--- config.mk ---
export PLATFORM = ihp-sg13g2
export DESIGN_NAME = pipelined_adder_flat
export DESIGN_NICKNAME = d
export VERILOG_FILES = /design/src/rtl/pipelined_adder_pkg.sv /design/src/rtl/pipelined_adder_if.sv /design/src/rtl/pipelined_adder_stage.sv /design/src/rtl/pipelined_adder.sv /design/src/flat_wrapper.sv
export SDC_FILE = /design/constraint.sdc
export NUM_CORES = 1
export LEC_CHECK = 0
export BUFFER_PORTS_ARGS = -buffer_cell sg13g2_buf_1
export CAP_MARGIN = 20
export CORE_AREA = 22 22 271 274
export CTS_CLUSTER_DIAMETER = 200
export DETAILED_ROUTE_END_ITERATION = 16
export DIE_AREA = 0 0 293 296
export PLACE_DENSITY = 0.63
export SETUP_SLACK_MARGIN = 0.4
export SLEW_MARGIN = 20
export SYNTH_ARGS = -nofsm -noshare
export SYNTH_HDL_FRONTEND = slang
export SYNTH_SLANG_ARGS = --single-unit
--- constraint.sdc ---
create_clock -name clk -period 1 [get_ports clk]
set_input_delay 0.15 -clock clk [delete_from_list [all_inputs] [get_ports clk]]
set_output_delay 0.15 -clock clk [all_outputs]
set_load 0.03 [all_outputs]
--- src/rtl/pipelined_adder_pkg.sv ---
// Shared configuration helpers and per-stage control payload for the pipelined adder.
// Fields for the optional ADDER_OVF_DETECT_EN build ride alongside each beat.
package adder_pkg;

   localparam int DEF_WIDTH  = 32;
   localparam int DEF_CHUNK  = 8;
   localparam int DEF_STAGES = DEF_WIDTH / DEF_CHUNK;

   function automatic int stages_of(input int width, input int chunk);
      return width / chunk;
   endfunction

   function automatic bit cfg_ok(input int width, input int chunk);
      return (chunk >= 1) && (width >= chunk) && ((width % chunk) == 0);
   endfunction

   typedef struct packed {
      logic valid;
      logic cin;
`ifdef ADDER_OVF_DETECT_EN
      logic a_msb;
      logic b_msb;
`endif
   } stage_ctl_t;

endpackage

--- src/rtl/pipelined_adder_if.sv ---
// Streaming operand/result bus of the pipelined adder: valid/ready on both sides.
interface pipelined_adder_if #(
   parameter int WIDTH = adder_pkg::DEF_WIDTH
) ();

   logic             in_valid;
   logic             in_ready;
   logic [WIDTH-1:0] a;
   logic [WIDTH-1:0] b;
   logic             c;
   logic             out_valid;
   logic             out_ready;
   logic [WIDTH-1:0] sum;
   logic             carry;
   logic             ovf;

   modport slave (
      input  in_valid, a, b, c, out_ready,
      output in_ready, out_valid, sum, carry, ovf
   );

   modport master (
      output in_valid, a, b, c, out_ready,
      input  in_ready, out_valid, sum, carry, ovf
   );

endinterface

--- src/rtl/pipelined_adder_stage.sv ---
// One ripple stage: adds the low CHUNK bits of the remaining operands plus carry-in, 1-cycle registered.
// Holds data and valid while i_stall is high; data registers only load on a valid beat.
module adder_stage
   import adder_pkg::*;
#(
   parameter int WIDTH = DEF_WIDTH,
   parameter int CHUNK = DEF_CHUNK
) (
   input  logic             clk,
   input  logic             rst,
   input  logic             i_stall,
   input  stage_ctl_t       i_ctl,
   input  logic [WIDTH-1:0] i_a,
   input  logic [WIDTH-1:0] i_b,
   input  logic [WIDTH-1:0] i_sum,
   output stage_ctl_t       o_ctl,
   output logic [WIDTH-1:0] o_a,
   output logic [WIDTH-1:0] o_b,
   output logic [WIDTH-1:0] o_sum
);

   stage_ctl_t       r_ctl;
   logic [WIDTH-1:0] r_a;
   logic [WIDTH-1:0] r_b;
   logic [WIDTH-1:0] r_sum;
   logic [CHUNK:0]   w_add;

   assign w_add = {1'b0, i_a[CHUNK-1:0]} + {1'b0, i_b[CHUNK-1:0]} + (CHUNK+1)'(i_ctl.cin);

   // Operands shift down one chunk per stage; finished chunks enter the sum from the top,
   // so after the last stage the sum is in natural bit order.
   always_ff @(posedge clk) begin
      if (!rst) begin
         r_ctl <= '0;
         r_a   <= '0;
         r_b   <= '0;
         r_sum <= '0;
      end else if (!i_stall) begin
         r_ctl.valid <= i_ctl.valid;
         if (i_ctl.valid) begin
            r_ctl.cin <= w_add[CHUNK];
`ifdef ADDER_OVF_DETECT_EN
            r_ctl.a_msb <= i_ctl.a_msb;
            r_ctl.b_msb <= i_ctl.b_msb;
`endif
            r_a   <= i_a >> CHUNK;
            r_b   <= i_b >> CHUNK;
            r_sum <= WIDTH'({w_add[CHUNK-1:0], i_sum} >> CHUNK);
         end
      end
   end

   assign o_ctl = r_ctl;
   assign o_a   = r_a;
   assign o_b   = r_b;
   assign o_sum = r_sum;

endmodule

--- src/rtl/pipelined_adder.sv ---
// Registered WIDTH-bit adder, CHUNK bits per stage; latency WIDTH/CHUNK cycles, 1 beat/cycle.
// Full back-pressure: in_ready = !(out_valid && !out_ready); ADDER_OVF_DETECT_EN adds signed overflow.
module pipelined_adder
   import adder_pkg::*;
#(
   parameter int WIDTH = DEF_WIDTH,
   parameter int CHUNK = DEF_CHUNK
) (
   input  logic               clk,
   input  logic               rst,
   pipelined_adder_if.slave   bus
);

   localparam int STAGES = stages_of(WIDTH, CHUNK);

   if (!cfg_ok(WIDTH, CHUNK)) begin : g_bad_cfg
      $error("pipelined_adder: WIDTH must be a non-zero multiple of CHUNK");
   end
   if ($bits(bus.a) != WIDTH) begin : g_bad_bus
      $error("pipelined_adder: interface WIDTH does not match module WIDTH");
   end

   stage_ctl_t       r_ctl0;
   logic [WIDTH-1:0] r_a0;
   logic [WIDTH-1:0] r_b0;
   logic             w_stall;

   stage_ctl_t       w_ctl [STAGES+1];
   logic [WIDTH-1:0] w_a   [STAGES+1];
   logic [WIDTH-1:0] w_b   [STAGES+1];
   logic [WIDTH-1:0] w_sum [STAGES+1];
   logic             w_unused_tail;

   assign w_stall      = w_ctl[STAGES].valid && !bus.out_ready;
   assign bus.in_ready = !w_stall;

   always_ff @(posedge clk) begin
      if (!rst) begin
         r_ctl0 <= '0;
         r_a0   <= '0;
         r_b0   <= '0;
      end else if (!w_stall) begin
         r_ctl0.valid <= bus.in_valid;
         if (bus.in_valid) begin
            r_ctl0.cin <= bus.c;
`ifdef ADDER_OVF_DETECT_EN
            r_ctl0.a_msb <= bus.a[WIDTH-1];
            r_ctl0.b_msb <= bus.b[WIDTH-1];
`endif
            r_a0 <= bus.a;
            r_b0 <= bus.b;
         end
      end
   end

   assign w_ctl[0] = r_ctl0;
   assign w_a[0]   = r_a0;
   assign w_b[0]   = r_b0;
   assign w_sum[0] = '0;

   for (genvar k = 0; k < STAGES; k++) begin : g_stage
      adder_stage #(
         .WIDTH (WIDTH),
         .CHUNK (CHUNK)
      ) u_stage (
         .clk     (clk),
         .rst     (rst),
         .i_stall (w_stall),
         .i_ctl   (w_ctl[k]),
         .i_a     (w_a[k]),
         .i_b     (w_b[k]),
         .i_sum   (w_sum[k]),
         .o_ctl   (w_ctl[k+1]),
         .o_a     (w_a[k+1]),
         .o_b     (w_b[k+1]),
         .o_sum   (w_sum[k+1])
      );
   end

   // Operand remainders are fully consumed by the last stage.
   assign w_unused_tail = ^{w_a[STAGES], w_b[STAGES]};

   assign bus.out_valid = w_ctl[STAGES].valid;
   assign bus.sum       = w_sum[STAGES];
   assign bus.carry     = w_ctl[STAGES].cin;
`ifdef ADDER_OVF_DETECT_EN
   assign bus.ovf = w_ctl[STAGES].valid
                 && (w_ctl[STAGES].a_msb == w_ctl[STAGES].b_msb)
                 && (w_sum[STAGES][WIDTH-1] != w_ctl[STAGES].a_msb);
`else
   assign bus.ovf = 1'b0;
`endif

endmodule

--- src/flat_wrapper.sv ---
// flat-port wrapper written by rule: the top's interface ports become plain ports
module pipelined_adder_flat import adder_pkg::*;
#(
   parameter int WIDTH = DEF_WIDTH,
   parameter int CHUNK = DEF_CHUNK
)
  (clk, rst, bus_in_valid, bus_a, bus_b, bus_c, bus_out_ready, bus_in_ready, bus_out_valid, bus_sum, bus_carry, bus_ovf);
  pipelined_adder_if #(.WIDTH(WIDTH)) bus_i ();
  input  logic clk;
  input  logic rst;
  input wire logic [$bits(bus_i.in_valid)-1:0] bus_in_valid;
  input wire logic [$bits(bus_i.a)-1:0] bus_a;
  input wire logic [$bits(bus_i.b)-1:0] bus_b;
  input wire logic [$bits(bus_i.c)-1:0] bus_c;
  input wire logic [$bits(bus_i.out_ready)-1:0] bus_out_ready;
  output wire logic [$bits(bus_i.in_ready)-1:0] bus_in_ready;
  output wire logic [$bits(bus_i.out_valid)-1:0] bus_out_valid;
  output wire logic [$bits(bus_i.sum)-1:0] bus_sum;
  output wire logic [$bits(bus_i.carry)-1:0] bus_carry;
  output wire logic [$bits(bus_i.ovf)-1:0] bus_ovf;
  assign bus_i.in_valid = bus_in_valid;
  assign bus_i.a = bus_a;
  assign bus_i.b = bus_b;
  assign bus_i.c = bus_c;
  assign bus_i.out_ready = bus_out_ready;
  assign bus_in_ready = bus_i.in_ready;
  assign bus_out_valid = bus_i.out_valid;
  assign bus_sum = bus_i.sum;
  assign bus_carry = bus_i.carry;
  assign bus_ovf = bus_i.ovf;
  pipelined_adder #(.WIDTH(WIDTH), .CHUNK(CHUNK)) u_core (.clk(clk), .rst(rst), .bus(bus_i));
endmodule
==> results.json, run 1 <==
{
  "status": "finished with violations",
  "violations": "negative setup slack",
  "insertion_delay_ps": 290,
  "cts_htree_levels": 3,
  "final_layout_size_suffix_gt1_frac": 0.406,
  "wl_um": 45100,
  "critPathArrivalTime_ps": 1320,
  "dp_hpwl_um": 33100,
  "synthFlopType": "dfrbpq_1",
  "worst_setup_path_end_kind": "flip-flop",
  "grt_max_degree": 9,
  "n_tap_cell": 0,
  "die_h_um": 296,
  "crit_fanout": 8,
  "place_ws_ps": -201,
  "numCtsBuffers": 41,
  "layout_commonest_cell": "nand2_2",
  "worst_pin_slew_ps": 281,
  "crit_type": "flip-flop to flip-flop",
  "finalSetupViolCount": 240,
  "clock.fmax_ghz": 0.859,
  "antennaDiodeCount": 0,
  "grt.overflow.total": 0,
  "setup_ws_ps": -164,
  "cts.clk_slew.worst_paths_ps": 30,
  "clock_path_buffers": 3,
  "die_area_sq_um": 86700,
  "areaGrowthSynthToFinish_pct": 50.5,
  "ys_warn_count": 1,
  "leakagePower_nw": 2030,
  "ff_latch_area_sq_um": 12300,
  "synth.distinct_cells": 38,
  "antenna_found_initial": 0,
  "rsz0062_at_grt": "yes",
  "grt_usage": 0.0643,
  "drv_fanout": 0,
  "portBuffers": 103,
  "grt_pass1_vias": 11066,
  "synthCells": 1384,
  "cts_root_buf": "buf_8",
  "drc_errors": 0,
  "num_vias": 10529,
  "final_cell_mix": "nand2_2 (293), buf_1 (262), tiehi (250)",
  "syn_avg_cell_area_sq_um": 16.4,
  "hold_violations": 0,
  "r2r_end": "u_core.g_stage[1].u_stage.o_b[14]$_SDFFE_PN0P_",
  "firstDrtPassIters": 6,
  "holdBufCountCts": 0,
  "gp_congestion": 0.499,
  "core-area_sq_um": 62000,
  "power_mw": 24.0,
  "hp-start": "bus_a[30]",
  "whs_path_depth": 3,
  "netlist_area_sq_um": 22700,
  "fillers": 3364,
  "yosysSeqAreaShare": 0.540,
  "skew_ps": 10.6,
  "hp-class": "primary input to flip-flop",
  "r2r_setup_slack_ps": -160,
  "vias_per_cell": 5.25,
  "cts_num_sinks": 250,
  "grt_pass1_wl_um": 68400,
  "fin_util": 0.550,
  "fin_crit_sh": 1.16,
  "rr_worst_depth": 8,
  "slew-limit-headroom": 0.888,
  "antenna_left": 0,
  "peakVddDrop_mv": 12.1,
  "p_per_area_nw_per_um2": 702,
  "multi_input_area_sq_um": 11100,
  "worstSetupStartpointType": "flip-flop",
  "period_minus_slack_ps": 1160,
  "cts_tree": "done",
  "holdPathEnd": "u_core.r_a0[30]$_SDFFE_PN0P_",
  "io_pins": 105,
  "reg2reg_from": "u_core.g_stage[3].u_stage.o_ctl[1]$_SDFFE_PN0N_",
  "final_cells": 2007,
  "slew_viol_final": 0,
  "final_nets": 2077,
  "cap_violations": 0,
  "drt_iter0_markers": 341,
  "dpl.cell_count": 1896,
  "fp.dieW_um": 293,
  "fp-row-count": 66,
  "crit_required_ps": 1160,
  "wl_per_cell_um": 22.5,
  "ys_ff_latch": 250,
  "initial_core_util": 0.365
}
## through the flow
stage | TNS (ps) | instance area [sq um] | hold WS (ps)
floorplan | -5140 | 25100 | 264
global placement | -5250 | 27100 | 280
detailed placement | -12330 | 27100 | 284
CTS | -7690 | 31200 | 3.03
global route | -39950 | 34100 | 10.3
finish | -18910 | 34100 | 34.2
## state kept, by name, indices dropped and copies added, names as in the netlist
signal	flops
u_core.g_stage.u_stage.o_sum	80
u_core.g_stage.u_stage.o_a	48
u_core.g_stage.u_stage.o_b	48
u_core.r_a0	32
u_core.r_b0	32
u_core.g_stage.u_stage.o_ctl	8
u_core.r_ctl0	2
## routing by layer
| metal | global-route usage | wire length (um) | vias up |
|---|---|---|---|
| Metal5 | 0 | 0 | - |
| Metal4 | 0 | 383 | 0 |
| Metal3 | 0.105 | 19100 | 84 |
| Metal2 | 0.157 | 25700 | 4619 |
| Metal1 | - | - | 5826 |
## how the worst max path moves through the flow
stage	start	end	slack, ps	cells after the start
floorplan	u_core.g_stage[3].u_stage.o_ctl[1]$_SDFFE_PN0N_	u_core.g_stage[3].u_stage.o_ctl[0]$_SDFFE_PN0P_	-60	8
global placement	u_core.g_stage[3].u_stage.o_ctl[1]$_SDFFE_PN0N_	u_core.g_stage[2].u_stage.o_sum[30]$_SDFFE_PN0P_	-90	8
detailed placement	rst	u_core.g_stage[0].u_stage.o_a[4]$_SDFFE_PN0P_	-200	7
CTS	u_core.g_stage[0].u_stage.o_b[4]$_SDFFE_PN0P_	u_core.g_stage[1].u_stage.o_ctl[0]$_SDFFE_PN0P_	-100	6
global route	u_core.g_stage[0].u_stage.o_b[4]$_SDFFE_PN0P_	u_core.g_stage[1].u_stage.o_ctl[0]$_SDFFE_PN0P_	-240	6
finish	u_core.g_stage[3].u_stage.o_ctl[1]$_SDFFE_PN0N_	u_core.g_stage[1].u_stage.o_b[14]$_SDFFE_PN0P_	-160	8
## critical path, cell delays in order, from the launching register on
cell,delay (ps)
dfrbpq_2,180
nor2b_2,100
inv_4,90
and2_2,230
buf_8,120
buf_16,70
buf_16,60
nand2_2,70
a21oi_2,100
## logic make-up after synthesis
family,count (synthesis),synth area share
AND/OR/NAND/NOR,635,0.223
AO/OA/AOI/OAI,314,0.131
flip-flops,250,0.540
buffers and inverters,131,0.0707
XOR/XNOR,42,0.0269
multiplexers,10,0.00825
other,2,0.000640
## synth_stat cells, drive strengths merged (9+ instances only)
| master | number | share of area |
|---|---|---|
| a21oi | 249 | 0.10 |
| a221oi | 10 | 0.0064 |
| a22oi | 9 | 0.0043 |
| and2 | 17 | 0.0068 |
| buf | 128 | 0.070 |
| dfrbpq | 250 | 0.54 |
| mux2 | 10 | 0.0082 |
| nand2 | 417 | 0.13 |
| nand2b | 19 | 0.0076 |
| nand3 | 83 | 0.033 |
| nor2 | 49 | 0.016 |
| nor3 | 19 | 0.0089 |
| o21ai | 41 | 0.016 |
| or2 | 9 | 0.0036 |
| xnor2 | 28 | 0.018 |
| xor2 | 14 | 0.0090 |
## power by group
part,total [mW],switching [mW],internal [mW]
clock network,8.35,2.90,5.45
registers,14.0,0.130,13.8
logic,1.64,0.817,0.821
## layout make-up
type / instances / area share
Sequential cell: 250 / 0.361
Multi-Input combinational cell: 1001 / 0.325
Timing Repair Buffer: 460 / 0.210
Tie cell: 251 / 0.0534
Clock buffer: 42 / 0.0501
Inverter: 3 / 0.000638
## timing repair
action	4_1_cts	5_1_grt
pin swaps	80	140
gates cloned	0	0
gates resized for setup	359	419
endpoints found under the setup margin	285	285
setup buffers	35	34
(Power assumes the default switching activity.)
==> run 2: changes to the inputs <==
--- a/config.mk
+++ b/config.mk
@@ -7,13 +7,15 @@
 export LEC_CHECK = 0
 export BUFFER_PORTS_ARGS = -buffer_cell sg13g2_buf_1
 export CAP_MARGIN = 20
-export CORE_AREA = 22 22 271 274
+export CORE_AREA = 22 22 449 239
+export CTS_BUF_LIST = sg13g2_buf_8
 export CTS_CLUSTER_DIAMETER = 200
 export DETAILED_ROUTE_END_ITERATION = 16
-export DIE_AREA = 0 0 293 296
-export PLACE_DENSITY = 0.63
+export DIE_AREA = 0 0 471 261
+export PLACE_DENSITY = 0.61
 export SETUP_SLACK_MARGIN = 0.4
 export SLEW_MARGIN = 20
 export SYNTH_ARGS = -nofsm -noshare
 export SYNTH_HDL_FRONTEND = slang
+export SYNTH_HIERARCHICAL = 1
 export SYNTH_SLANG_ARGS = --single-unit
==> results.json, run 2 <==
{
  "status": "finished with violations",
  "violations": "negative setup slack",
  "grt.overflow.total": 0,
  "cts_root_buf": "buf_8",
  "initial_core_util": 0.243,
  "final_layout_size_suffix_gt1_frac": 0.302,
  "cts.clk_slew.worst_paths_ps": 40,
  "drt-metal2-wl_um": 27100,
  "ys_warn_count": 8,
  "fin_crit_sh": 1.23,
  "netlist_area_sq_um": 22300,
  "crit_path_cell_trace": "nor2b_2, buf_8, buf_8, nand2b_2, buf_1, buf_2, buf_8, buf_8, nand2_2, a21oi_2",
  "p_per_area_nw_per_um2": 645,
  "postPlaceCellArea_sq_um": 27400,
  "wl_um": 53200,
  "final_cell_mix": "buf_1 (271), nand2_1 (260), tiehi (250)",
  "peakVddDrop_mv": 53.6,
  "route.metal3.wl_um": 25500,
  "synthCells": 1375,
  "syn_avg_cell_area_sq_um": 16.2,
  "cpMaxStageDelayCell": "dfrbpq_2",
  "slew-limit-headroom": 0.900,
  "skew_ps": 8.35,
  "insertion_delay_ps": 300,
  "grt_pass1_wl_um": 82700,
  "gp_congestion": 0.502,
  "wl_per_cell_um": 25.8,
  "worst_setup_path_end_kind": "flip-flop",
  "hp-class": "primary input to flip-flop",
  "n_tap_cell": 0,
  "finalSetupViolCount": 247,
  "grt_max_degree": 9,
  "portBuffers": 103,
  "worst_pin_slew_ps": 250,
  "drt_iter0_markers": 438,
  "place_ws_ps": -193,
  "slowest_delay_ps": 180,
  "drv_fanout": 0,
  "fp-row-count": 57,
  "die_h_um": 261,
  "hold_violations": 0,
  "leakagePower_nw": 3910,
  "cts_num_sinks": 250,
  "core-area_sq_um": 91900,
  "io_pins": 105,
  "clock_path_buffers": 3,
  "final_nets": 2134,
  "drc_errors": 0,
  "crit_type": "flip-flop to flip-flop",
  "vias_per_cell": 5.33,
  "crit_required_ps": 1170,
  "dp_hpwl_um": 41200,
  "slew_viol_final": 0,
  "grt_usage": 0.0559,
  "largest_reg_flops": 80,
  "clock.fmax_ghz": 0.816,
  "antenna_found_initial": 0,
  "crit_fanout": 7,
  "antenna_left": 0,
  "setup_ws_ps": -226,
  "areaGrowthSynthToFinish_pct": 48.0,
  "die_area_sq_um": 123000,
  "firstDrtPassIters": 4,
  "layout_commonest_cell": "buf_1",
  "crit_path_frequent_cell": "buf_8",
  "worstSetupStartpointType": "flip-flop",
  "grt_pass1_vias": 11928,
  "fin_tns_setup_ps": -30430,
  "antennaDiodeCount": 0,
  "cts_tree": "done",
  "rsz0062_at_grt": "yes",
  "critPathArrivalTime_ps": 1390,
  "stdcell_area_sq_um": 33000,
  "power_mw": 21.3,
  "num_vias": 11010,
  "cts_htree_levels": 3,
  "dr_wl_metal4_um": 544,
  "cap_violations": 0,
  "numCtsBuffers": 41,
  "period_minus_slack_ps": 1230,
  "fin_util": 0.359,
  "fp.dieW_um": 471
}
[run 2: final timing paths]
| kind | startpoint | to | slack (ps) | cells past startpoint |
|---|---|---|---|---|
| setup / recovery | u_core/g_stage[3].u_stage/o_ctl[1]$_SDFFE_PN0N_ | u_core/g_stage[0].u_stage/o_sum[25]$_SDFFE_PN0P_ | -230 | 10 |
| hold / removal | bus_a[29] | u_core/r_a0[29]$_SDFFE_PN0P_ | 30 | 3 |
| setup reg to reg | u_core/g_stage[3].u_stage/o_ctl[1]$_SDFFE_PN0N_ | u_core/g_stage[0].u_stage/o_sum[25]$_SDFFE_PN0P_ | -230 | 10 |
| hold reg to reg | u_core/r_b0[19]$_SDFFE_PN0P_ | u_core/g_stage[0].u_stage/o_b[11]$_SDFFE_PN0P_ | 290 | 2 |
[run 2: cell type report]
type	count	area, sq um
clock buffer	41	967
multi-input combinational	991	10300
tie	251	1820
fill	5835	58900
clock inverter	1	18.1
timing repair buffer	521	7550
inverter	9	61.7
sequential	250	12300
[run 2: repair_timing]
item	in CTS	in global routing
setup endpoints to repair	285	285
pin swaps	167	28
hold buffers	21	0
setup buffers	66	16
endpoints found under the hold margin	21	0
resized for setup	502	66
gates cloned	0	0
[run 2: worst max-delay path: cells and delay by family (launching register included)]
kind | cells | cell delay, ps
simple gates | 3 | 300
compound gates | 1 | 70
flops | 1 | 180
buf+inv | 6 | 530
[run 2: report_power, final]
group	internal [mW]	switching [mW]
clock network	3.05	2.69
registers	13.8	0.134
logic	0.815	0.801
total	17.7	3.63
[run 2: per-layer routing]
metal	part of all wire	up-vias	GRT usage
Metal2	0.51	4886	0.126
Metal4	0.010	2	0.000136
Metal1	-	6006	-
Metal3	0.48	116	0.0997
Metal5	0.00013	-	0
[run 2: stage by stage]
step                std cells  hold WS, ps
finish                   2064         31.8
global placement         1918          283
global route             2064         3.15
detailed placement       1919          280
floorplan                1620          237
CTS                      2048        0.102
